**src/rtl/baud_gen_frac.sv**
```systemverilog
// Fractional baud-rate generator: oversample tick, bit tick and bit-centre tick
// derived from a table or custom D + F/2^FRAC_W clock divisor.
module baud_gen_frac #(
  parameter int unsigned CNT_W      = 14,
  parameter int unsigned FRAC_W     = 4,
  parameter int unsigned OVERSAMPLE = 16
) (
  input  logic              clk,
  input  logic              rst,
  input  logic              enable,
  input  logic [2:0]        baud_select,
  input  logic              use_custom,
  input  logic              div_load,
  input  logic [CNT_W-1:0]  div_int,
  input  logic [FRAC_W-1:0] div_frac,
  input  logic              resync,
  output logic              sample_enable,
  output logic              bit_tick,
  output logic              mid_tick
);

  localparam int unsigned PH_W = $clog2(OVERSAMPLE);
  localparam logic [PH_W-1:0] PH_LAST = PH_W'(OVERSAMPLE - 1);
  localparam logic [PH_W-1:0] PH_MID  = PH_W'(OVERSAMPLE / 2 - 1);
  localparam logic [CNT_W-1:0] RST_DIV = CNT_W'(26);

  // Divisor table for a 50 MHz clock at 16x oversampling.
  function automatic logic [CNT_W-1:0] table_div(input logic [2:0] sel);
    logic [CNT_W-1:0] d;
    case (sel)
      3'd0:    d = CNT_W'(10416);
      3'd1:    d = CNT_W'(2603);
      3'd2:    d = CNT_W'(650);
      3'd3:    d = CNT_W'(325);
      3'd4:    d = CNT_W'(162);
      3'd5:    d = CNT_W'(80);
      3'd6:    d = CNT_W'(53);
      default: d = CNT_W'(26);
    endcase
    return d;
  endfunction

  logic [CNT_W-1:0]  cust_int_q, cust_int_d;
  logic [FRAC_W-1:0] cust_frac_q, cust_frac_d;
  logic [CNT_W-1:0]  pend_int_q, pend_int_d;
  logic [FRAC_W-1:0] pend_frac_q, pend_frac_d;
  logic [CNT_W-1:0]  cnt_q, cnt_d;
  logic              ext_q, ext_d;
  logic [FRAC_W-1:0] acc_q, acc_d;
  logic [PH_W-1:0]   phase_q, phase_d;
  logic              se_q, se_d;
  logic              bit_q, bit_d;
  logic              mid_q, mid_d;
  logic [FRAC_W:0]   acc_sum;

  // ext_q holds the one-cycle carry extension so the counter never needs D+1.
  always_comb begin
    cust_int_d  = cust_int_q;
    cust_frac_d = cust_frac_q;
    cnt_d       = cnt_q;
    ext_d       = ext_q;
    acc_d       = acc_q;
    phase_d     = phase_q;
    se_d        = 1'b0;
    bit_d       = 1'b0;
    mid_d       = 1'b0;
    acc_sum     = {1'b0, acc_q} + {1'b0, pend_frac_q};

    if (div_load) begin
      cust_int_d  = div_int;
      cust_frac_d = div_frac;
    end
    pend_int_d  = use_custom ? cust_int_q : table_div(baud_select);
    pend_frac_d = use_custom ? cust_frac_q : '0;

    if (resync) begin
      cnt_d   = pend_int_q;
      ext_d   = 1'b0;
      acc_d   = '0;
      phase_d = '0;
    end else if (enable) begin
      if (cnt_q != '0) begin
        cnt_d = cnt_q - CNT_W'(1);
      end else if (ext_q) begin
        ext_d = 1'b0;
      end else begin
        se_d    = 1'b1;
        bit_d   = (phase_q == PH_LAST);
        mid_d   = (phase_q == PH_MID);
        phase_d = phase_q + PH_W'(1);
        acc_d   = acc_sum[FRAC_W-1:0];
        ext_d   = acc_sum[FRAC_W];
        cnt_d   = pend_int_q;
      end
    end
  end

  always_ff @(posedge clk or negedge rst) begin
    if (!rst) begin
      cust_int_q  <= '0;
      cust_frac_q <= '0;
      pend_int_q  <= RST_DIV;
      pend_frac_q <= '0;
      cnt_q       <= RST_DIV;
      ext_q       <= 1'b0;
      acc_q       <= '0;
      phase_q     <= '0;
      se_q        <= 1'b0;
      bit_q       <= 1'b0;
      mid_q       <= 1'b0;
    end else begin
      cust_int_q  <= cust_int_d;
      cust_frac_q <= cust_frac_d;
      pend_int_q  <= pend_int_d;
      pend_frac_q <= pend_frac_d;
      cnt_q       <= cnt_d;
      ext_q       <= ext_d;
      acc_q       <= acc_d;
      phase_q     <= phase_d;
      se_q        <= se_d;
      bit_q       <= bit_d;
      mid_q       <= mid_d;
    end
  end

  assign sample_enable = se_q;
  assign bit_tick      = bit_q;
  assign mid_tick      = mid_q;

endmodule

```
**config.mk**
```make
export PLATFORM = asap7
export DESIGN_NAME = baud_gen_frac
export DESIGN_NICKNAME = d
export VERILOG_FILES = /design/src/rtl/baud_gen_frac.sv
export SDC_FILE = /design/constraint.sdc
export NUM_CORES = 1
export LEC_CHECK = 0
export BUFFER_PORTS_ARGS = -buffer_cell BUFx2_ASAP7_75t_R
export CAP_MARGIN = 20
export CORE_UTILIZATION = 30
export CORNER = BC
export DETAILED_ROUTE_END_ITERATION = 8
export MAX_ROUTING_LAYER = M5
export PLACE_DENSITY_LB_ADDON = 0.12
export SETUP_SLACK_MARGIN = 5.0
export SLEW_MARGIN = 0
export SYNTH_ARGS = -nofsm -noshare
export SYNTH_HDL_FRONTEND = slang
export SYNTH_SLANG_ARGS = --single-unit
export TNS_END_PERCENT = 50
```
**constraint.sdc**
```tcl
# times in ps, capacitances in fF
create_clock -name clk -period 550 [get_ports clk]
set_input_delay 55 -clock clk [delete_from_list [all_inputs] [get_ports clk]]
set_output_delay 55 -clock clk [all_outputs]
set_load 5 [all_outputs]
```
==> metrics.txt, run 1 <==
Setup Buffers After CTS 0; PortBufs 29; max-cap viol count 0; routed length per instance 1.714 um; outcome completed; Clk pwr share 40.2%; area grow syn2layout 16.06%; total detailed-routing wirelength approximately 830 um; CP max stage cell DFFASRHQNx1; RSZ-0062 raised after global routing false; Rel. slew slack 31.19%; gp weighted congestion 0.5247; die footprint 212.9 um2; clk buf depth 2; setup TNS 0 ps; final total power 381.4 uW; Placement Setup Slack 274.9 ps; asr flop ratio synth 100.0%; share of layout cells above drive strength 1 28.17%; Final ANT Viol Nets 0; Post-Synthesis Cells 309; setup violators final 0; # diodes 0; R2R cell count 5; CTS tree done; top_reg_cell synth DFFASRHQNx1; nets 418; Top delay family on crit path compound AO/OA/AOI/OAI gates; vias post-DR approximately 2800; number of synthesized register bits 62; num rows 46; drt drc 0; crit-path max FO 16; GRT Overall Usage ~7%; Worst-path clk slew 16 ps; R2R Setup Slk 293 ps; Ports 30; count of cell types in the netlist 37; Seq pwr share 42.1%; Yosys top cell area share 49.42%; Post-CTS Hold Fix Bufs 0; Critical Path End Type flop; startpoint types flop; min-delay worst type primary input to flop; CTS root buffer BUFx4; WS Path Type flop to flop; Hold Path End cust_frac_q[1]$_DFFE_PN0P_; Net Sw Frac 30.30%; cell taking the most area after synthesis DFFASRHQNx1; vias in the first global route 2771; Hold Crit Depth 2; total CTS buffers 9; crit path time final 257.0 ps; H-tree depth 3; initial core utilization 30.57%; clock latency on the worst-skew pair between 40 and 50 ps; final critical-path share of the clock period 46.73%; fillcell total ~800; Warnings, synthesis 1; Vias/cell 5.842; Power Density 6910 nW/um2; First-pass DRT Iterations 2; LEAKAGE between 20 and 25 nW; synthesized area 47.56 um2; grt total ovfl 0; hold_sp div_frac[1]; first-pass GRT wire length between 1 and 1.5 mm; crit path buf inv count 0; WP data arrival 291 ps; Worst R2R End cnt_q[0]$_DFFE_PN0P_; synth top area cells DFFASRHQNx1 49%, NOR2x1 5.3%, AO21x1 4.4%, OA21x2 3.9%, INVx1 3.0%; core box area 155.6 um2; placed cell count between 400 and 500; Max stage delay on crit path 62 ps; Layout Skew 2.357 ps; Comb power frac 17.7%; worst endpoint required time 584 ps; Mean Syn Cell Area 0.1539 um2; Setup WS post-layout just under 300 ps; clock sink count 62; Final Non-Filler Cells 486; worst-margin pin slew 220.2 ps; dpl hpwl between 500 and 600 um; Cell Int Power 265.8 uW; DR iter-0 viols 81; Die Y-Extent 14.59 um; r2r startpoint cnt_q[0]$_DFFE_PN0P_; Die X 14.59 um; Max Clk Rate 3891 MHz; Final Hold Vio Count 0; Slew Viols, Final 0; register area share after synthesis 49.42%; Peak VDD IR ~1.5 mV; post-CTS sizing 0; largest net degree at the start of global routing 63; switching power about 120 uW; crit path cell chain AND3x1 > AND5x1 > OAI21x1 > OA211x2 > AOI21x1
-- worst register-to-register path, stage delays in order, from the launching register on --
cell	delay [ps]
DFFASRHQNx1	62
AND3x1	41
AND5x1	39
OAI21x1	38
OA211x2	56
AOI21x1	10
-- state kept, by name, indices dropped and copies added (netlist names) --
name,cells
cnt_q,14
cust_int_q,14
pend_int_q,14
acc_q,4
cust_frac_q,4
pend_frac_q,4
phase_q,4
bit_tick,1
ext_q,1
mid_tick,1
sample_enable,1
-- per-stage QoR --
stage	cell area, um2	util [%]	hold slack, ps
3_5_place_dp	53.13	34.15	37.63
6_report	55.20	35.48	19.39
5_1_grt	55.20	35.48	15.61
4_1_cts	55.20	35.48	17.14
3_3_place_gp	53.13	34.15	37.23
2_1_floorplan	50.23	-	29.21
-- cell usage after synthesis, types with 5 or more instances --
| cell | n |
|---|---|
| INVx1 | 33 |
| DFFASRHQNx1 | 62 |
| AO22x1 | 8 |
| AND5x1 | 5 |
| AO32x1 | 5 |
| OA21x2 | 18 |
| OA211x2 | 5 |
| XNOR2x2 | 8 |
| AO21x1 | 24 |
| AND4x2 | 8 |
| NAND2x1 | 16 |
| AOI21x1 | 7 |
| BUFx2 | 12 |
| NOR2x1 | 29 |
| AND2x2 | 12 |
| BUFx3 | 5 |
| AND3x1 | 6 |
| OAI21x1 | 6 |
-- cell families (layout without fill, tap and decap cells) --
logic type               count (synthesis)  count (layout)  synth area share (%)
other                                    1              62               0.09197
flip-flops                              62              62                 49.42
AO/OA/AOI/OAI                           81              81                 18.58
buffers and inverters                   54              78                 7.020
adder cells (fa/ha/maj)                  4               4                 1.410
AND/OR/NAND/NOR                         95              95                 19.37
XOR/XNOR                                12              12                 4.108
-- power groups by stage --
stage / sequential [mW] / clock, mW / combinational (mW)
after floorplan: 0.159 / 0 / 0.0634
after global placement: 0.164 / 0 / 0.0676
after detailed placement: 0.164 / 0 / 0.0679
after CTS: 0.161 / 0.157 / 0.0679
after global routing: 0.162 / 0.163 / 0.0717
final: 0.160 / 0.153 / 0.0675
-- worst max path at each step --
stage	start	endpoint	slack, ps	cells past startpoint
floorplan	cnt_q[1]$_DFFE_PN1P_	phase_q[1]$_DFFE_PN0P_	331	7
global placement	resync	cnt_q[0]$_DFFE_PN0P_	278	5
detailed placement	resync	cnt_q[0]$_DFFE_PN0P_	275	5
CTS	cnt_q[0]$_DFFE_PN0P_	cnt_q[0]$_DFFE_PN0P_	292	5
global route	cnt_q[0]$_DFFE_PN0P_	cnt_q[0]$_DFFE_PN0P_	283	5
finish	cnt_q[0]$_DFFE_PN0P_	cnt_q[0]$_DFFE_PN0P_	293	5
-- placed cells by master, fill, tap and decap left out, drive strengths merged --
| cell type | instances |
|---|---|
| OR3 | 8 |
| BUF | 44 |
| AOI22 | 2 |
| OA22 | 1 |
| AND5 | 6 |
| OA21 | 18 |
| OAI22 | 4 |
| OR4 | 1 |
| AO22 | 8 |
| MAJ | 2 |
| AO32 | 5 |
| XNOR2 | 10 |
| INV | 34 |
| DFFASRHQN | 62 |
| XOR2 | 2 |
| AND4 | 11 |
| FA | 2 |
| AOI21 | 7 |
| OAI21 | 6 |
| AO21 | 24 |
| OR5 | 1 |
| AND2 | 14 |
| NOR2 | 29 |
| TIEHI | 62 |
| OR2 | 3 |
| AO221 | 1 |
| NAND2 | 16 |
| OA211 | 5 |
| AND3 | 6 |
-- cell type report --
class | count | area, um2 | share of cell area (%)
repair buffers | 29 | 2.114 | 3.830
inverters | 33 | 1.443 | 2.615
clock inverters | 1 | 0.08748 | 0.1585
multi-input cells | 192 | 20.67 | 37.45
clock buffers | 15 | 1.983 | 3.592
flip-flops and latches | 62 | 23.50 | 42.58
tie cells | 62 | 2.712 | 4.913
well taps | 92 | 2.683 | 4.860
-- layer usage --
| layer | up-vias | routed length (um) | share of wire [%] | global-route usage [%] |
|---|---|---|---|---|
| M2 | 1596 | 394 | 47 | 12.93 |
| M7 | - | 0 | 0 | - |
| M3 | 84 | 377 | 45 | 9.320 |
| M4 | 20 | 37 | 4.4 | 1.477 |
| M6 | 0 | 0 | 0 | - |
| M1 | 1139 | - | - | - |
| M5 | 0 | 23 | 2.8 | 2.163 |
Power figures use the tool's default switching activity.
==> run 2: changes to the inputs <==
clock period = 244 ps   (was 550 ps; I/O delays follow)
==> run 2 against run 1 <==
Net effect:
- clock skew is 0.46 ps higher
- clock power is 99% higher
- core utilization is 2.3 points higher
- global-route usage is 0.091 points higher
- clock-buffer cell count is 3 lower
- register-to-register slack worse by 280 ps
- maximum frequency is 13% higher
- combinational power grew to 2.9 times the previous value
- total power is 120% higher
- critical endpoint is now cnt_q[7]$_DFFE_PN0P_
- largest cell class unchanged
==> metrics.txt, run 2 (synthesis results as in run 1) <==
outcome completed; Peak VDD IR 2.689 mV; num rows 46; final critical-path share of the clock period ~93%; initial core utilization a little under a third; Vias/cell 5.807; Hold Crit Depth 3; die footprint about 210 um2; grt total ovfl 0; Final ANT Viol Nets 0; most common cell after layout, fill and taps aside BUFx2; largest net degree at the start of global routing 39; most frequent cells in the layout 63 x BUFx2, 62 x DFFASRHQNx1, 62 x TIEHIx1, 33 x INVx1, 28 x NOR2x1; min-delay worst type primary input to flop; M4 WL post-DR 44 um; clock latency on the worst-skew pair 47 ps; First-pass DRT Iterations 4; fillcell total roughly 770; DR iter-0 viols 90; R2R Setup Slk 16 ps; # diodes 0; Detail Route M3 WL 399 um; total detailed-routing wirelength 867 um; CTS root buffer BUFx4; RSZ-0062 raised after global routing false; critical path depth 5; crit path time final 228.0 ps; Comb power frac 23.2%; Max Clk Rate about 4400 MHz; r2r startpoint cnt_q[6]$_DFFE_PN0P_; crit-path max FO 16; Max stage delay on crit path 53 ps; final total power approximately 850 uW; clk buf depth 2; hold_sp baud_select[2]; total CTS buffers 9; Net Sw Frac around 33%; Power Density 14510 nW/um2; GRT Overall Usage slightly below 7%; Layout Skew 2.817 ps; WP data arrival roughly 260 ps; area grow syn2layout 23.45%; Hold Path End pend_int_q[11]$_DFF_PN0_; Final Hold Vio Count 0; Die Y-Extent 14.59 um; CP max stage cell DFFASRHQNx1; nets about 470; Max Used Layer M5; worst endpoint required time 279 ps; Critical Path End Type flop; Rel. slew slack a little under three fifths; H-tree depth 3; placed cell count 482; Top delay family on crit path simple AND/OR/NAND/NOR gates; gp weighted congestion about 0.53; routed length per instance 1.624 um; R2R cell count 5; vias post-DR 3101; LEAKAGE 26.56 nW; Top Registers cnt_q (14), cust_int_q (14), pend_int_q (14); setup violators final 0; Final Non-Filler Cells 534; drt drc 0; Slew Viols, Final 0; max-cap viol count 0; worst-margin pin slew 138.6 ps; PortBufs 29; Cell Int Power 568.7 uW; clock sink count 62; Seq pwr share 41.0%; Routed M2 length 406 um; Sequential Area 23.50 um2; Worst-path clk slew 17 ps; crit path cell chain AND5x2 > AND4x2 > OR2x2 > AND2x2 > AO221x1; first-pass GRT wire length 1.415 mm; share of layout cells above drive strength 1 36.20%; Ports 30; CTS tree done; crit path buf inv count 0; Worst R2R End cnt_q[7]$_DFFE_PN0P_; Multi-input gate area 20.73 um2; dpl hpwl ~600 um; switching power approximately 280 uW; core box area 155.6 um2; Clk pwr share a little over a third; vias in the first global route 2932; Die X roughly 15 um; WS Path Type flop to flop; startpoint types flop
[run 2: cell types whose count changed in the layout (fill, tap and decap cells not counted)]
cell and delta:
NOR2x1 -1, BUFx6f +1, BUFx2 +33, INVx4 +1, NOR2x2 +1, INVx5 +1, BUFx3 +14, BUFx12 -1
INVx3 +1, BUFx8 -2
[run 2: area by class of cell]
cell class / count / share of cell area [%]
clock buffer: 12 / 2.384
sequential: 62 / 40.03
clock inverter: 4 / 0.5960
tap: 92 / 4.569
timing repair buffer: 77 / 10.03
inverter: 33 / 2.458
tie: 62 / 4.619
multi-input combinational: 192 / 35.31
[run 2: worst register-to-register path, stage by stage (launching register included)]
cell and delay [ps]:
DFFASRHQNx1 53, AND5x2 37, AND4x2 50, OR2x2 35
AND2x2 21, AO221x1 20
[run 2: power groups by stage]
| stage | logic (mW) | registers [mW] | clock network, mW |
|---|---|---|---|
| 3_5_place_dp | 0.178 | 0.359 | 0 |
| 4_1_cts | 0.189 | 0.351 | 0.310 |
| 6_report | 0.197 | 0.349 | 0.305 |
| 2_1_floorplan | 0.143 | 0.358 | 0 |
| 5_1_grt | 0.208 | 0.352 | 0.322 |
| 3_3_place_gp | 0.178 | 0.358 | 0 |
[run 2: worst max path at each step]
stage	start	endpoint	slack, ps
final	cnt_q[6]$_DFFE_PN0P_	cnt_q[7]$_DFFE_PN0P_	16
after global routing	cnt_q[6]$_DFFE_PN0P_	cnt_q[0]$_DFFE_PN0P_	8
after CTS	cnt_q[3]$_DFFE_PN1P_	cnt_q[7]$_DFFE_PN0P_	8
after detailed placement	cnt_q[3]$_DFFE_PN1P_	cnt_q[0]$_DFFE_PN0P_	-1
after global placement	cnt_q[3]$_DFFE_PN1P_	cnt_q[0]$_DFFE_PN0P_	1
after floorplan	cnt_q[1]$_DFFE_PN1P_	phase_q[1]$_DFFE_PN0P_	25
[run 2: metal layers]
layer,up-vias,track usage [%]
M6,0,-
M7,-,-
M2,1738,13.19
M4,16,1.458
M5,0,2.104
M1,1235,-
M3,112,9.465
[run 2: per-stage QoR]
| stage | setup slack [ps] | hold slack (ps) | cell area, um2 | utilization (%) | setup TNS [ps] |
|---|---|---|---|---|---|
| finish | 15.99 | 3.335 | 58.71 | 37.73 | 0 |
| global route | 8.307 | 2.559 | 58.71 | 37.73 | 0 |
| CTS | 7.559 | 0.3585 | 58.31 | 37.47 | 0 |
| detailed placement | -1.435 | 37.52 | 54.24 | 34.86 | -1.435 |
| global placement | 1.475 | 37.39 | 54.24 | 34.86 | 0 |
| floorplan | 25.13 | -1.392 | 50.23 | - | 0 |
[run 2: what timing repair did]
item	4_1_cts	5_1_grt
endpoints found under the setup margin	3	3
resized for setup	1	0
endpoints found under the hold margin	20	2
hold buffers	31	2
setup buffers	0	3
==> run 3: changes to the inputs <==
ABC_AREA = 1   (was default)
CTS_CLUSTER_SIZE = 25   (was default)
==> run 3 against run 2 <==
Net effect:
- combinational power up 18%
- cell count rose by 3.7%
- sequential cell count did not move
- synthesized area grew 4.5%
- die area is 3.9% higher
- critical path depth rose by 3
- final area is 3.3% higher
- clock power down 2%
- critical path type unchanged
- largest power group unchanged
- highest routed layer unchanged
==> metrics.txt, run 3 <==
outcome completed; count of cell types in the netlist 34; Final ANT Viol Nets 0; register area share after synthesis between 40% and 50%; most frequent cells in the layout 71 x BUFx2, 62 x DFFASRHQNx1, 62 x TIEHIx1, 51 x NOR2x1, 35 x INVx1; DR iter-0 viols 66; LEAKAGE 26.63 nW; setup violators final 0; final critical-path share of the clock period 89.43%; routed length per instance about 1.4 um; asr flop ratio synth 100.0%; crit path time final 218.2 ps; R2R Setup Slk 26 ps; clk buf depth 2; Peak VDD IR about 2.9 mV; cell taking the most area after synthesis DFFASRHQNx1; most common cell after layout, fill and taps aside BUFx2; worst-margin pin slew around 120 ps; max-cap viol count 0; top_reg_cell synth DFFASRHQNx1; Detail Route M3 WL 372 um; M4 WL post-DR 37 um; initial core utilization 30.61%; Yosys top cell area share 47.27%; setup TNS 0 ps; Multi-input gate area 22.64 um2; # diodes 0; CTS root buffer BUFx4; vias post-DR between 2000 and 3000; Max Used Layer M5; Slew Viols, Final 0; R2R cell count 8; First-pass DRT Iterations 3; most instantiated cells after synthesis 62 x DFFASRHQNx1, 51 x NOR2x1, 35 x INVx1, 26 x NAND2x1, 24 x AO21x1; clock latency on the worst-skew pair 46 ps; total CTS buffers 9; first-pass GRT wire length around 1.4 mm; area grow syn2layout 21.93%; Sequential Area ~24 um2; RSZ-0062 raised after global routing false; Die X approximately 15 um; Hold Path End cust_int_q[11]$_DFFE_PN0P_; min-delay worst type primary input to flop; vias in the first global route 2872; Final Hold Vio Count 0; num rows between 40 and 50; Power Density 15180 nW/um2; r2r startpoint cnt_q[0]$_DFFE_PN0P_; Hold Crit Depth 3; Critical Path End Type flop; drt drc 0; dpl hpwl 579.4 um; Max Clk Rate approximately 4600 MHz; Layout Skew about 2.4 ps; CTS tree done; WP data arrival 249 ps; Max stage delay on crit path 61 ps; WS Path Type flop to flop; startpoint types flop; clock sink count 62; nets 485; Rel. slew slack 63.32%; CP max stage cell DFFASRHQNx1; Ports 30; Post-Synthesis Cells 324; worst endpoint required time 275 ps; total detailed-routing wirelength 798 um; number of synthesized register bits 62; Routed M2 length 366 um; Mean Syn Cell Area 0.1535 um2; crit path cell chain NAND2x2 > NOR2x2 > NAND2x2 > NOR2x1 > AOI21x1 > BUFx3 > OAI21x1 > OAI22x1; Post-CTS Hold Fix Bufs 38; synth top area cells DFFASRHQNx1 47%, NOR2x1 9.0%, OAI21x1 4.9%, NAND2x1 4.6%, AO21x1 4.2%; GRT Overall Usage under 10%; die footprint 221.2 um2; share of layout cells above drive strength 1 around 29%; Setup Buffers After CTS 0; Worst R2R End cnt_q[1]$_DFFE_PN1P_; final total power 920.1 uW; crit-path max FO 15; Warnings, synthesis 1; largest net degree at the start of global routing 37; fillcell total 817; post-CTS sizing 0; most common cell in the netlist DFFASRHQNx1; gp weighted congestion 0.5279; synthesized area 49.72 um2; Die Y-Extent ~15 um; Worst-path clk slew 14 ps; Top Registers cnt_q (14), cust_int_q (14), pend_int_q (14); core box area 162.4 um2; Vias/cell 5.406; PortBufs 29; H-tree depth 3; hold_sp div_int[11]; grt total ovfl 0; CP dominant cell by count NAND2x2
-- run 3: cell count changes in the layout (fill, tap and decap cells not counted), moves of 6 or more --
cell | before | now
NAND2x2 | 0 | 6
AND4x2 | 8 | 0
OA21x2 | 18 | 8
OAI21x1 | 6 | 21
NOR2x1 | 28 | 51
OAI22x1 | 4 | 10
BUFx2 | 63 | 71
NAND2x1 | 16 | 26
BUFx3 | 14 | 6
NOR3x1 | 0 | 6
-- run 3: per-stage QoR --
stage | hold WS [ps] | instance area, um2 | std cells | worst slack, ps | utilization [%]
after CTS | 0.01524 | 60.55 | 553 | 27.35 | 37.28
after global placement | 38.22 | 56.06 | 500 | 31.97 | 34.52
final | 3.081 | 60.62 | 554 | 25.79 | 37.33
after global routing | 0.08375 | 60.62 | 554 | 18.90 | 37.33
after detailed placement | 38.35 | 56.06 | 500 | 29.83 | 34.52
after floorplan | -1.392 | 52.39 | 385 | 42.03 | -
-- run 3: area by class of cell --
type                       count  share of cell area (%)
tap                           94                   4.521
clock buffer                  15                   2.838
multi-input combinational    209                   37.35
inverter                      37                   2.766
tie                           62                   4.473
timing repair buffer          75                   9.283
sequential                    62                   38.77
-- run 3: worst max-delay path by stage --
stage / to / from
final: cnt_q[1]$_DFFE_PN1P_ / cnt_q[0]$_DFFE_PN0P_
after global routing: cnt_q[2]$_DFFE_PN0P_ / cnt_q[0]$_DFFE_PN0P_
after CTS: cnt_q[11]$_DFFE_PN0P_ / cnt_q[0]$_DFFE_PN0P_
after detailed placement: cnt_q[11]$_DFFE_PN0P_ / cnt_q[0]$_DFFE_PN0P_
after global placement: cnt_q[11]$_DFFE_PN0P_ / cnt_q[0]$_DFFE_PN0P_
after floorplan: cnt_q[6]$_DFFE_PN0P_ / cnt_q[0]$_DFFE_PN0P_
-- run 3: layer usage --
layer  vias up  GRT usage [%]
M1        1244              -
M2        1650          11.26
M3          78          8.896
M4          23          1.586
M5           0          2.110
M6           0              -
M7           -              -
-- run 3: cells by family (layout without fill, tap and decap cells) --
logic type / Yosys count / after routing / share of synthesized area, %
compound gates: 80 / 80 / 18.27
flops: 62 / 62 / 47.27
buf+inv: 52 / 127 / 7.097
simple gates: 116 / 116 / 22.90
fa+ha+maj: 2 / 2 / 0.8211
other cells: 1 / 62 / 0.08798
xor+xnor: 11 / 11 / 3.548
-- run 3: critical path, delay by kind of cell, from the launching register on --
kind	cells	cell delay, ps
flops	1	61
simple gates	4	68
buf+inv	1	30
compound gates	3	38
-- run 3: power by group --
| group | total, mW | leakage (nW) | internal, mW | switching [mW] |
|---|---|---|---|---|
| sequential | 0.391 | 7.04 | 0.345 | 0.0458 |
| combinational | 0.232 | 18.2 | 0.112 | 0.120 |
| clock | 0.298 | 1.35 | 0.167 | 0.130 |
